### config.mk
export PLATFORM = ihp-sg13g2
export DESIGN_NAME = present_dec_core_flat
export DESIGN_NICKNAME = d
export VERILOG_FILES = /design/src/rtl/present_dec_if.sv /design/src/rtl/present_dec_core.sv /design/src/flat_wrapper.sv
export SDC_FILE = /design/constraint.sdc
export NUM_CORES = 1
export LEC_CHECK = 0
export BUFFER_PORTS_ARGS = -buffer_cell sg13g2_buf_2
export CAP_MARGIN = 20
export CORE_AREA = 17 17 283 286
export CTS_CLUSTER_DIAMETER = 150
export DETAILED_ROUTE_END_ITERATION = 10
export DIE_AREA = 0 0 300 303
export PLACE_DENSITY = 0.63
export RECOVER_POWER = 100
export SYNTH_ARGS = -nofsm -noshare
export SYNTH_HDL_FRONTEND = slang
export SYNTH_SLANG_ARGS = --single-unit
export TNS_END_PERCENT = 5
### constraint.sdc
create_clock -name clk -period 1.3 [get_ports clk]
set_input_delay 0.26 -clock clk [delete_from_list [all_inputs] [get_ports clk]]
set_output_delay 0.26 -clock clk [all_outputs]
set_load 0.01 [all_outputs]
### src/rtl/present_dec_if.sv
// Handshake and data bundle between a host and the PRESENT-80 decryption core.
// The host drives start/data_in/key and the core returns dout/busy/done.
interface present_dec_if;
    logic        start;
    logic [0:63] data_in;
    logic [0:79] key;
    logic [0:63] dout;
    logic        busy;
    logic        done;

    modport master (output start, data_in, key, input dout, busy, done);
    modport slave  (input start, data_in, key, output dout, busy, done);
endinterface

### src/rtl/present_dec_core.sv
// Iterative PRESENT-80 decryption core, one inverse round per clock, MSB-first bit numbering.
// Define PRESENT_DEC_KEYEXP_EN to accept the original key and expand it on chip to K32.
module present_dec_core (
    input  logic         clk,
    input  logic         rst_n,
    present_dec_if.slave bus
);
`ifdef PRESENT_DEC_KEYEXP_EN
    typedef enum logic [1:0] {IDLE = 2'd0, KEXP = 2'd1, ROUND = 2'd2} fsm_e;
`else
    typedef enum logic [1:0] {IDLE = 2'd0, ROUND = 2'd2} fsm_e;
`endif

    fsm_e        fsm_q;
    logic [0:63] state_q;
    logic [0:79] key_q;
    logic [4:0]  cnt_q;
    logic [0:63] dout_q;
    logic        busy_q;
    logic        done_q;
    logic [0:79] round_key_d;
    logic [0:63] round_state_d;
`ifdef PRESENT_DEC_KEYEXP_EN
    logic [0:79] fwd_key_d;
`endif

    function automatic logic [0:3] sbox4(input logic [0:3] x);
        logic [0:3] y;
        case (x)
            4'h0: y = 4'hC;  4'h1: y = 4'h5;  4'h2: y = 4'h6;  4'h3: y = 4'hB;
            4'h4: y = 4'h9;  4'h5: y = 4'h0;  4'h6: y = 4'hA;  4'h7: y = 4'hD;
            4'h8: y = 4'h3;  4'h9: y = 4'hE;  4'hA: y = 4'hF;  4'hB: y = 4'h8;
            4'hC: y = 4'h4;  4'hD: y = 4'h7;  4'hE: y = 4'h1;  4'hF: y = 4'h2;
            default: y = 4'h0;
        endcase
        return y;
    endfunction

    function automatic logic [0:3] inv_sbox4(input logic [0:3] x);
        logic [0:3] y;
        case (x)
            4'h0: y = 4'h5;  4'h1: y = 4'hE;  4'h2: y = 4'hF;  4'h3: y = 4'h8;
            4'h4: y = 4'hC;  4'h5: y = 4'h1;  4'h6: y = 4'h2;  4'h7: y = 4'hD;
            4'h8: y = 4'hB;  4'h9: y = 4'h4;  4'hA: y = 4'h6;  4'hB: y = 4'h3;
            4'hC: y = 4'h0;  4'hD: y = 4'h7;  4'hE: y = 4'h9;  4'hF: y = 4'hA;
            default: y = 4'h0;
        endcase
        return y;
    endfunction

    // Encryption sends bit j to 16*j mod 63, so bit j of the result is picked from there.
    function automatic logic [0:63] inv_player(input logic [0:63] s);
        logic [0:63] r;
        for (int j = 0; j < 63; j++) begin
            r[j] = s[(16 * j) % 63];
        end
        r[63] = s[63];
        return r;
    endfunction

    function automatic logic [0:63] inv_slayer(input logic [0:63] s);
        logic [0:63] r;
        for (int n = 0; n < 16; n++) begin
            r[4*n +: 4] = inv_sbox4(s[4*n +: 4]);
        end
        return r;
    endfunction

    // k19..k15 live at indices 60..64; k79..k76 at indices 0..3.
    function automatic logic [0:79] key_inv(input logic [0:79] k, input logic [4:0] i);
        logic [0:79] t;
        t        = k;
        t[60:64] = t[60:64] ^ i;
        t[0:3]   = inv_sbox4(t[0:3]);
        return {t[19:79], t[0:18]};
    endfunction

`ifdef PRESENT_DEC_KEYEXP_EN
    function automatic logic [0:79] key_fwd(input logic [0:79] k, input logic [4:0] i);
        logic [0:79] t;
        t        = {k[61:79], k[0:60]};
        t[0:3]   = sbox4(t[0:3]);
        t[60:64] = t[60:64] ^ i;
        return t;
    endfunction
`endif

    // Round datapath: previous round key and the state after one inverse round.
    always_comb begin
        round_key_d   = key_inv(key_q, cnt_q);
        round_state_d = inv_slayer(inv_player(state_q)) ^ round_key_d[0:63];
`ifdef PRESENT_DEC_KEYEXP_EN
        fwd_key_d     = key_fwd(key_q, cnt_q);
`endif
    end

    // Control FSM with all state and outputs registered.
    always_ff @(posedge clk) begin
        if (!rst_n) begin
            fsm_q   <= IDLE;
            state_q <= 64'h0;
            key_q   <= 80'h0;
            cnt_q   <= 5'd0;
            dout_q  <= 64'h0;
            busy_q  <= 1'b0;
            done_q  <= 1'b0;
        end else begin
            done_q <= 1'b0;
            case (fsm_q)
                IDLE: begin
                    if (bus.start) begin
                        busy_q <= 1'b1;
                        key_q  <= bus.key;
`ifdef PRESENT_DEC_KEYEXP_EN
                        state_q <= bus.data_in;
                        cnt_q   <= 5'd1;
                        fsm_q   <= KEXP;
`else
                        state_q <= bus.data_in ^ bus.key[0:63];
                        cnt_q   <= 5'd31;
                        fsm_q   <= ROUND;
`endif
                    end
                end
`ifdef PRESENT_DEC_KEYEXP_EN
                KEXP: begin
                    key_q <= fwd_key_d;
                    if (cnt_q == 5'd31) begin
                        state_q <= state_q ^ fwd_key_d[0:63];
                        cnt_q   <= 5'd31;
                        fsm_q   <= ROUND;
                    end else begin
                        cnt_q <= cnt_q + 5'd1;
                    end
                end
`endif
                ROUND: begin
                    state_q <= round_state_d;
                    key_q   <= round_key_d;
                    cnt_q   <= cnt_q - 5'd1;
                    if (cnt_q == 5'd1) begin
                        dout_q <= round_state_d;
                        done_q <= 1'b1;
                        busy_q <= 1'b0;
                        fsm_q  <= IDLE;
                    end
                end
                default: begin
                    fsm_q  <= IDLE;
                    busy_q <= 1'b0;
                end
            endcase
        end
    end

    assign bus.dout = dout_q;
    assign bus.busy = busy_q;
    assign bus.done = done_q;
endmodule

### src/flat_wrapper.sv
// flat-port wrapper written by rule: the top's interface ports become plain ports
module present_dec_core_flat 
  (clk, rst_n, bus_start, bus_data_in, bus_key, bus_dout, bus_busy, bus_done);
  present_dec_if bus_i ();
  input  logic clk;
  input  logic rst_n;
  input wire logic [$bits(bus_i.start)-1:0] bus_start;
  input wire logic [$bits(bus_i.data_in)-1:0] bus_data_in;
  input wire logic [$bits(bus_i.key)-1:0] bus_key;
  output wire logic [$bits(bus_i.dout)-1:0] bus_dout;
  output wire logic [$bits(bus_i.busy)-1:0] bus_busy;
  output wire logic [$bits(bus_i.done)-1:0] bus_done;
  assign bus_i.start = bus_start;
  assign bus_i.data_in = bus_data_in;
  assign bus_i.key = bus_key;
  assign bus_dout = bus_i.dout;
  assign bus_busy = bus_i.busy;
  assign bus_done = bus_i.done;
  present_dec_core u_core (.clk(clk), .rst_n(rst_n), .bus(bus_i));
endmodule
==> run_results.csv, run 1 <==
group,metric,value,unit
route,first_iter_violations,818,
hold_path,hp-class,"in -> reg",
route,avgRoutedWirePerCell,29.0,µm
power,ir_drop,19.9,mV
run_status,status,"finished, final reports clean",
placed_design,dp_cells,2632,
layout,drive_above_1_share,18.8,%
placed_design,hpwl,64.9,mm
job,max_cap_violations,0,
route,wl_metal4,2.92,mm
route,route.detailed.drc,0,
sta,fanout_violations,0,
global_routing,grt_pass1_wl,114,mm
synth,syn-cell-area,30700,µm²
synth,syn_avg_cell_area,16.7,µm²
layout,antenna_cells,0,
sta,finalHoldViolCount,0,
route,dr.pass1.iters,5,
die,die-area,90900,µm²
route,drt-vias-per-instance,5.53,
layout,area_growth,28.1,%
setup_path,critical_path.max_fanout,8,
die,core_area,70200,µm²
route,route.vias.total,14934,
synth,netlist_instances,1836,
global_routing,grt_max_degree,9,
route,drt-metal2-wl,40.8,mm
synth,ys_warn_count,1,
route,routed_wl,78.2,mm
sta,rsz0062_at_grt,"true",
power,p_per_area,698,nW/µm²
cts,cts.clk_slew.worst_paths,30,ps
die,die_h,303,µm
sta,worst_pin_slew,309,ps
sta,slew_headroom,87.7,%
cts,cts_buffers,45,
sta,post-route-period-util,99.5,%
sta,min_period,1290,ps
route,ant_nets,0,
setup_path,required,1480,ps
sta,setup_viol,0,
route,metal3_length,34.5,mm
setup_path,critPathCaptureType,"flip-flop",
cts,clk_latency,330,ps
placed_design,dpl_worst_slack,-247,ps
setup_path,crit_arrival,1480,ps
placed_design,portBuffers,212,
layout,final_nets,2844,
synth,synth-seq-area-share,45.2,%
sta,setup_tns,0,ps
cts,cts_hold_buf,0,
placed_design,place.gp.congestion,0.503,
cts,clock_sinks,283,
setup_path,cp-start-kind,"flip-flop",
global_routing,grt.overflow.total,0,
global_routing,grtUsageTotal,11.0,%
sta,holdWs,215,ps
cts,clk_path_buf_depth,3,
synth,ys_ff_latch,283,
cts,cts_max_level,3,
setup_path,worstSetupPathType,"reg -> reg",
die,rows,70,
sta,drv_slew,0,
synth,synthDistinctLibCells,36,
global_routing,grt_pass1_vias,15048,
die,die_x,300,µm
cts,cts_tree,"done",
die,nWellTaps,0,
cts,clockRootBuffer,"buf_8",
sta,setup_slack,6.67,ps
power,p_leak,2.18,µW
die,initial_core_util,43.7,%
sta,timing.fmax,0.773,GHz
layout,final_cells,2700,
sta,fin_skew,9.89,ps
die,io_pins,213,
global_routing,antenna_found_initial,0,
[critical path, stage by stage (launching register included)]
cell      delay (ps)
dfrbpq_2         210
buf_8            110
inv_8             50
nor2_2           140
buf_1            110
a22oi_1          100
buf_2            140
buf_1             80
mux2_1           120
a21oi_2          100
[per-layer routing]
| layer | global-route usage [%] | share of wire, % |
|---|---|---|
| Metal4 | 0.337 | 3.7 |
| Metal2 | 26.8 | 52 |
| Metal3 | 17.8 | 44 |
| Metal5 | 0 | 0.050 |
[final timing paths]
path                  startpoint                  end  slack [ps]  cells past startpoint
min                  bus_key[18]     u_core.key_q[61]         220                      5
max              u_core.fsm_q[1]            flip-flop           7                      9
min reg2reg  u_core.bus.dout[44]  u_core.bus.dout[44]         310                      2
max reg2reg      u_core.fsm_q[1]            flip-flop           7                      9
[final cells by class]
cell class	instances	area, µm²
multi-input combinational	1368	14500
fill	3882	30900
clock buffer	50	2070
timing repair buffer	704	6700
tie	283	2050
inverter	12	94.3
sequential	283	13900
[metrics by stage]
stage | total power [µW] | util (%) | instance area, µm²
6_report | 27400 | 56.0 | 39300
2_1_floorplan | 17300 | - | 32700
4_1_cts | 27300 | 55.4 | 38900
3_5_place_dp | 19400 | 52.3 | 36700
3_3_place_gp | 19300 | 52.3 | 36700
5_1_grt | 28500 | 56.0 | 39300
[where the power goes]
group	switching (µW)	total (µW)	internal, µW
Sequential	373	13500	13100
Combinational	3270	6090	2820
Clock	2770	7840	5070
Total	6410	27400	21000
[synth_stat cells, drive strengths merged]
cell,n,share of area [%]
a21o,46,1.9
a21oi,179,6.0
a221oi,7,0.33
a22oi,29,1.0
and2,87,2.6
and4,1,0.047
buf,172,7.7
dfrbpq,283,45
inv,12,0.28
mux2,122,7.2
nand2,80,1.9
nand2b,23,0.70
nand3,11,0.33
nand4,2,0.071
nor2,340,8.1
nor2b,68,2.0
nor3,107,3.2
nor4,3,0.14
o21ai,54,1.6
or2,10,0.30
or3,3,0.12
or4,1,0.047
tiehi,1,0.024
xnor2,130,6.1
xor2,65,3.1
[placed cells by master (no fill, tap or decap), types with 66 or more instances in the layout]
cell / instances
mux2_1: 115
xnor2_1: 130
buf_2: 287
nand2_1: 79
nor3_1: 99
tiehi: 283
a21oi_1: 133
nor2_1: 326
buf_1: 351
nor2b_1: 66
dfrbpq_1: 276
and2_1: 80
[logic make-up (layout without fill, tap and decap cells)]
| group | after synthesis | after routing | synth area share (%) |
|---|---|---|---|
| compound gates | 315 | 315 | 10.9 |
| xor+xnor | 195 | 195 | 9.22 |
| buf+inv | 184 | 766 | 7.95 |
| flops | 283 | 283 | 45.2 |
| mux | 122 | 122 | 7.21 |
| other cells | 1 | 283 | 0.0236 |
| simple gates | 736 | 736 | 19.5 |
[repair_timing]
action / CTS / global route
hold endpoints to repair: 0 / 0
pin swaps: 6 / 25
setup endpoints to repair: 38 / 87
gates resized for setup: 17 / 59
setup buffers: 5 / 14
(Power assumes the default switching activity.)
==> run 2, diff against run 1 <==
--- a/config.mk
+++ b/config.mk
@@ -7,11 +7,11 @@
 export LEC_CHECK = 0
 export BUFFER_PORTS_ARGS = -buffer_cell sg13g2_buf_2
 export CAP_MARGIN = 20
-export CORE_AREA = 17 17 283 286
+export CORE_AREA = 17 17 266 269
 export CTS_CLUSTER_DIAMETER = 150
 export DETAILED_ROUTE_END_ITERATION = 10
-export DIE_AREA = 0 0 300 303
-export PLACE_DENSITY = 0.63
+export DIE_AREA = 0 0 283 286
+export PLACE_DENSITY = 0.71
 export RECOVER_POWER = 100
 export SYNTH_ARGS = -nofsm -noshare
 export SYNTH_HDL_FRONTEND = slang
==> run 2 against run 1 <==
Worst hold slack improved by 13 ps. Cell area rose by 2.2%. The run now ends with setup timing unresolved. Largest power group unchanged. Sequential share of layout area fell by 0.76 points.
==> run_results.csv, run 2 (synthesis results as in run 1) <==
group,metric,value,unit
layout,layout_common_cells,"403 x buf_1, 325 x nor2_1, 283 x tiehi",
sta,rsz0062_at_grt,"true",
layout,multi_input_area,14900,µm²
cts,cts_max_level,3,
sta,finalHoldViolCount,0,
placed_design,dp_cells,2624,
global_routing,grt.overflow.total,0,
setup_path,critical_path.max_fanout,7,
setup_path,worstSetupPathType,"reg -> reg",
layout,final_common_cell,"buf_1",
layout,antenna_cells,0,
power,ir_drop,12.4,mV
setup_path,crit_buf_inv,4,
route,ant_nets,0,
job,max_cap_violations,0,
route,routed_wl,77.1,mm
setup_path,critPathCaptureType,"flip-flop",
die,die_h,286,µm
sta,fin_skew,8.03,ps
power,combPwrFrac,22.6,%
sta,post-route-period-util,101,%
setup_path,crit_arrival,1500,ps
die,io_pins,213,
die,rows,66,
cts,cts_tree,"done",
layout,seq_area,13900,µm²
layout,nFillCells,3107,
hold_path,hp-class,"in -> reg",
die,die-area,80900,µm²
die,core_area,62000,µm²
setup_path,max_stage_delay,280,ps
sta,drv_slew,0,
placed_design,hpwl,63.5,mm
route,route.detailed.drc,0,
global_routing,grt_max_degree,9,
layout,drive_above_1_share,19.3,%
route,route.vias.total,15247,
placed_design,portBuffers,212,
route,first_iter_violations,985,
setup_path,cpMaxStageDelayCell,"dfrbpq_2",
route,avgRoutedWirePerCell,28.5,µm
global_routing,antenna_found_initial,0,
setup_path,cp-start-kind,"flip-flop",
route,dr.pass1.iters,5,
setup_path,required,1490,ps
global_routing,grt_pass1_wl,112,mm
layout,final_nets,2852,
cts,cts.clk_slew.worst_paths,30,ps
placed_design,place.gp.congestion,0.524,
cts,clk_latency,310,ps
cts,clk_path_buf_depth,3,
power,p_per_area,685,nW/µm²
die,nWellTaps,0,
power,power_frac_seq,49.1,%
setup_path,path_cells,"buf_8 -> buf_16 -> buf_16 -> buf_8 -> and2_1 -> a21oi_2 -> o21ai_1 -> a21oi_1 -> or3_1",
sta,setup_slack,-14.6,ps
power,power.clock.fraction,28.2,%
power,p_switching,6390,µW
cts,clock_sinks,283,
layout,area_growth,30.9,%
power,switching_share,23.2,%
sta,worst_pin_slew,358,ps
global_routing,grtUsageTotal,12.2,%
route,drt-vias-per-instance,5.63,
sta,setup_viol,8,
global_routing,grt_pass1_vias,15042,
power,p_leak,1.66,µW
die,die_x,283,µm
die,initial_core_util,49.5,%
power,p_int,21100,µW
run_status,status,"complete, but fails checks",
setup_path,crit_family,"buffers and inverters",
sta,timing.fmax,0.761,GHz
sta,min_period,1310,ps
sta,holdWs,228,ps
sta,fanout_violations,0,
power,total_power,27500,µW
cts,cts_buffers,45,
cts,clockRootBuffer,"buf_8",
run_status,violations,"setup timing",
sta,slew_headroom,85.7,%
layout,final_cells,2708,
[run 2: changes by cell type in the layout (fill, tap and decap cells not counted), sizes merged]
| cell | before | now |
|---|---|---|
| buf | 754 | 762 |
[run 2: tightest hold or removal path: cells and delay by family]
kind / cells / cell delay [ps]
AO/OA/AOI/OAI: 2 / 110
AND/OR/NAND/NOR: 2 / 80
buffers and inverters: 1 / 70
[run 2: through the flow]
step	util, %	instance area (µm²)	setup TNS, ps	setup WS (ps)
global route	64.8	40200	-4520	-89.6
global placement	59.2	36700	-11090	-203
floorplan	-	32700	0	41.3
detailed placement	59.2	36700	-14810	-243
finish	64.8	40200	-52.8	-14.6
CTS	63.2	39200	-161	-31.4
[run 2: repair_timing]
action                     4_1_cts  5_1_grt
hold buffers                     0        0
pin swaps                        5       56
setup buffers                    8       26
resized for setup               55      160
gates cloned                     0        0
setup endpoints to repair       92      133
[run 2: final timing paths]
path | slack (ps) | endpoint | cells after the start | from
worst max register to register | -10 | flip-flop | 9 | u_core.fsm_q[1]
worst min register to register | 300 | u_core.bus.dout[45] | 2 | u_core.bus.dout[45]
worst min-delay path | 230 | u_core.key_q[60] | 5 | bus_key[19]
worst max-delay path | -10 | flip-flop | 9 | u_core.fsm_q[1]
[run 2: power groups by stage]
stage	Sequential [µW]	Combinational [µW]	Clock, µW
6_report	13500	6230	7770
5_1_grt	13600	6770	8100
4_1_cts	13500	5870	7780
3_5_place_dp	13600	5730	0
3_3_place_gp	13600	5570	0
2_1_floorplan	13500	3820	0
[run 2: layout make-up]
type,instances,area share (%)
sequential,283,34.5
inverter,12,0.230
timing repair buffer,712,18.0
clock buffer,50,5.16
tie,283,5.11
multi-input combinational,1368,37.0
[run 2: per-layer routing]
metal / track usage [%] / routed length (µm) / vias to the layer above
Metal5: 0 / 45 / -
Metal2: 31.2 / 40900 / 6970
Metal4: 0.343 / 3610 / 2
Metal3: 18.5 / 32500 / 508
Metal1: - / - / 7767
==> run 3, diff against run 2 <==
--- a/config.mk
+++ b/config.mk
@@ -5,12 +5,13 @@
 export SDC_FILE = /design/constraint.sdc
 export NUM_CORES = 1
 export LEC_CHECK = 0
+export ABC_AREA = 1
 export BUFFER_PORTS_ARGS = -buffer_cell sg13g2_buf_2
 export CAP_MARGIN = 20
-export CORE_AREA = 17 17 266 269
+export CORE_AREA = 17 17 258 261
 export CTS_CLUSTER_DIAMETER = 150
 export DETAILED_ROUTE_END_ITERATION = 10
-export DIE_AREA = 0 0 283 286
+export DIE_AREA = 0 0 275 278
 export PLACE_DENSITY = 0.71
 export RECOVER_POWER = 100
 export SYNTH_ARGS = -nofsm -noshare
==> run 3 against run 2 <==
The run still ends with setup timing unresolved. Cell area down 7.5%. Die area fell by 5.5%. Maximum frequency is 6.0% lower. Largest power group unchanged.
==> run_results.csv, run 3 <==
group,metric,value,unit
die,die_h,278,µm
layout,final_nets,2956,
cts,cts_buffers,45,
hold_path,min-delay-start,"bus_key[47]",
die,die_x,275,µm
setup_path,critical_path.max_fanout,8,
die,initial_core_util,49.5,%
sta,fin_skew,7.39,ps
cts,clk_path_buf_depth,3,
cts,cts_tree,"done",
global_routing,grtUsageTotal,12.6,%
route,avgRoutedWirePerCell,26.7,µm
placed_design,dpl_worst_slack,-211,ps
route,drt-metal2-wl,38.6,mm
synth,netlist_top_cells_area,"dfrbpq_1 48%, nand2_1 14%, nand3_1 8.4%",
global_routing,grt.overflow.total,0,
route,routed_wl,75.0,mm
placed_design,hpwl,61.9,mm
setup_path,cp-start-kind,"flip-flop",
layout,final_common_cell,"nand2_1",
layout,antenna_cells,0,
setup_path,r2r-start,"u_core.fsm_q[1]",
power,ir_drop,20.9,mV
hold_path,hp-class,"in -> reg",
cts,cts_max_level,3,
layout,multi_input_area,12200,µm²
layout,layout_common_cells,"546 x nand2_1, 322 x buf_1, 283 x tiehi",
route,route.detailed.drc,0,
die,die-area,76500,µm²
sta,post-route-period-util,108,%
synth,syn-cell-area,28800,µm²
setup_path,crit_arrival,1590,ps
route,top_layer,"Metal5",
layout,final_cells,2812,
layout,final_util,63.9,%
cts,cts.clk_slew.worst_paths,30,ps
sta,timing.fmax,0.715,GHz
layout,area_growth,29.1,%
route,metal3_length,31.6,mm
cts,clock_sinks,283,
sta,setup_tns,-1180,ps
sta,min_period,1400,ps
setup_path,critPathCaptureType,"flip-flop",
setup_path,reg2reg_slack,-100,ps
route,wl_metal4,4.71,mm
setup_path,required,1490,ps
synth,netlist_instances,1998,
synth,yosys.area.top_type,"dfrbpq_1",
job,max_cap_violations,0,
placed_design,place.gp.congestion,0.532,
hold_path,hold_depth,3,
setup_path,worstSetupPathType,"reg -> reg",
synth,synth_ff_type,"dfrbpq_1",
die,core_area,58200,µm²
placed_design,dp_cells,2747,
power,p_leak,1.53,µW
layout,seq_area,13900,µm²
sta,rsz0062_at_grt,"true",
layout,drive_above_1_share,15.9,%
synth,ys_ff_latch,283,
die,nWellTaps,0,
run_status,violations,"setup timing",
layout,nFillCells,3079,
synth,synth-seq-area-share,48.2,%
sta,finalHoldViolCount,0,
sta,setup_slack,-99.0,ps
synth,syn_avg_cell_area,14.4,µm²
synth,synth_top_area_share,48.2,%
run_status,status,"complete, but fails checks",
synth,synthDistinctLibCells,27,
sta,slew_headroom,86.9,%
global_routing,grt_pass1_vias,14906,
sta,fanout_violations,0,
sta,worst_pin_slew,329,ps
sta,setup_viol,40,
power,total_power,25500,µW
setup_path,r2r_cells,11,
power,p_per_area,686,nW/µm²
route,ant_nets,0,
synth,synth_most_common_cell,"nand2_1",
route,drt-vias-per-instance,5.55,
die,io_pins,213,
route,route.vias.total,15599,
sta,drv_slew,0,
global_routing,grt_pass1_wl,109,mm
cts,clockRootBuffer,"buf_8",
synth,synth_top_cells_by_count,"574 x nand2_1, 283 x dfrbpq_1, 266 x nand3_1",
placed_design,portBuffers,212,
die,rows,64,
global_routing,grt_max_degree,9,
synth,ys_warn_count,1,
hold_path,hold_path_end,"u_core.key_q[32]",
global_routing,antenna_found_initial,0,
route,first_iter_violations,1086,
route,dr.pass1.iters,5,
cts,clk_latency,320,ps
run 3: cell count changes after synthesis, sizes merged, moves of 81 or more:
cell / before / now
nor2: 340 / 71
nand3: 11 / 266
buf: 172 / 91
nand2: 80 / 641
a21oi: 179 / 54
nor3: 107 / 4
mux2: 122 / 0
xnor2: 130 / 19
inv: 12 / 254
and2: 87 / 0
run 3: worst max-delay path, cell delays in order, from the launching register on:
cell	delay (ps)
dfrbpq_2	230
nor2_2	110
buf_8	130
buf_8	80
nand3_1	120
nand3_1	160
nand3_1	130
buf_4	110
nand2_2	50
nand2_2	50
nand2_1	40
nand2_1	50
run 3: how the worst max path moves through the flow:
stage	to	startpoint	slack [ps]	cells after the start
finish	flip-flop	u_core.fsm_q[1]	-100	11
floorplan	flip-flop	u_core.fsm_q[1]	60	11
global placement	flip-flop	bus_start	-150	11
detailed placement	flip-flop	bus_start	-210	11
CTS	flip-flop	u_core.fsm_q[1]	-50	9
global route	flip-flop	u_core.fsm_q[1]	-170	10
run 3: final cells by class:
type                       count  area share (%)
sequential                   283            37.3
inverter                     254            3.91
timing repair buffer         573            14.9
tie                          283            5.53
multi-input combinational   1369            32.7
clock buffer                  50            5.58
run 3: through the flow:
step / area [µm²] / hold WS (ps)
6_report: 37200 / 153
2_1_floorplan: 30800 / 284
3_3_place_gp: 34800 / 286
5_1_grt: 37200 / 121
3_5_place_dp: 34800 / 289
4_1_cts: 37100 / 133
run 3: report_power, final:
group	internal (µW)	switching [µW]	total [µW]
registers	13100	466	13600
clock network	5070	2700	7770
logic	1640	2480	4110
total	19800	5640	25500
run 3: cell families after synthesis:
group | after synthesis | share of synthesized area, %
AOI/OAI and AO/OA | 209 | 7.51
xor gates and xnor gates | 67 | 3.38
buffers and inverters | 345 | 10.0
DFF | 283 | 48.2
other | 1 | 0.0252
and+or+nand+nor | 1093 | 30.9
run 3: layer usage:
metal | track usage [%] | vias to the layer above
Metal1 | - | 7940
Metal2 | 31.9 | 6973
Metal3 | 19.2 | 680
Metal4 | 0.691 | 6
Metal5 | 0 | -
run 3: what timing repair did:
| action | CTS | global route |
|---|---|---|
| setup buffers | 7 | 8 |
| endpoints found under the hold margin | 0 | 0 |
| hold buffers | 0 | 0 |
| gates resized for setup | 29 | 31 |
| pin swaps | 28 | 31 |
| setup endpoints to repair | 134 | 153 |
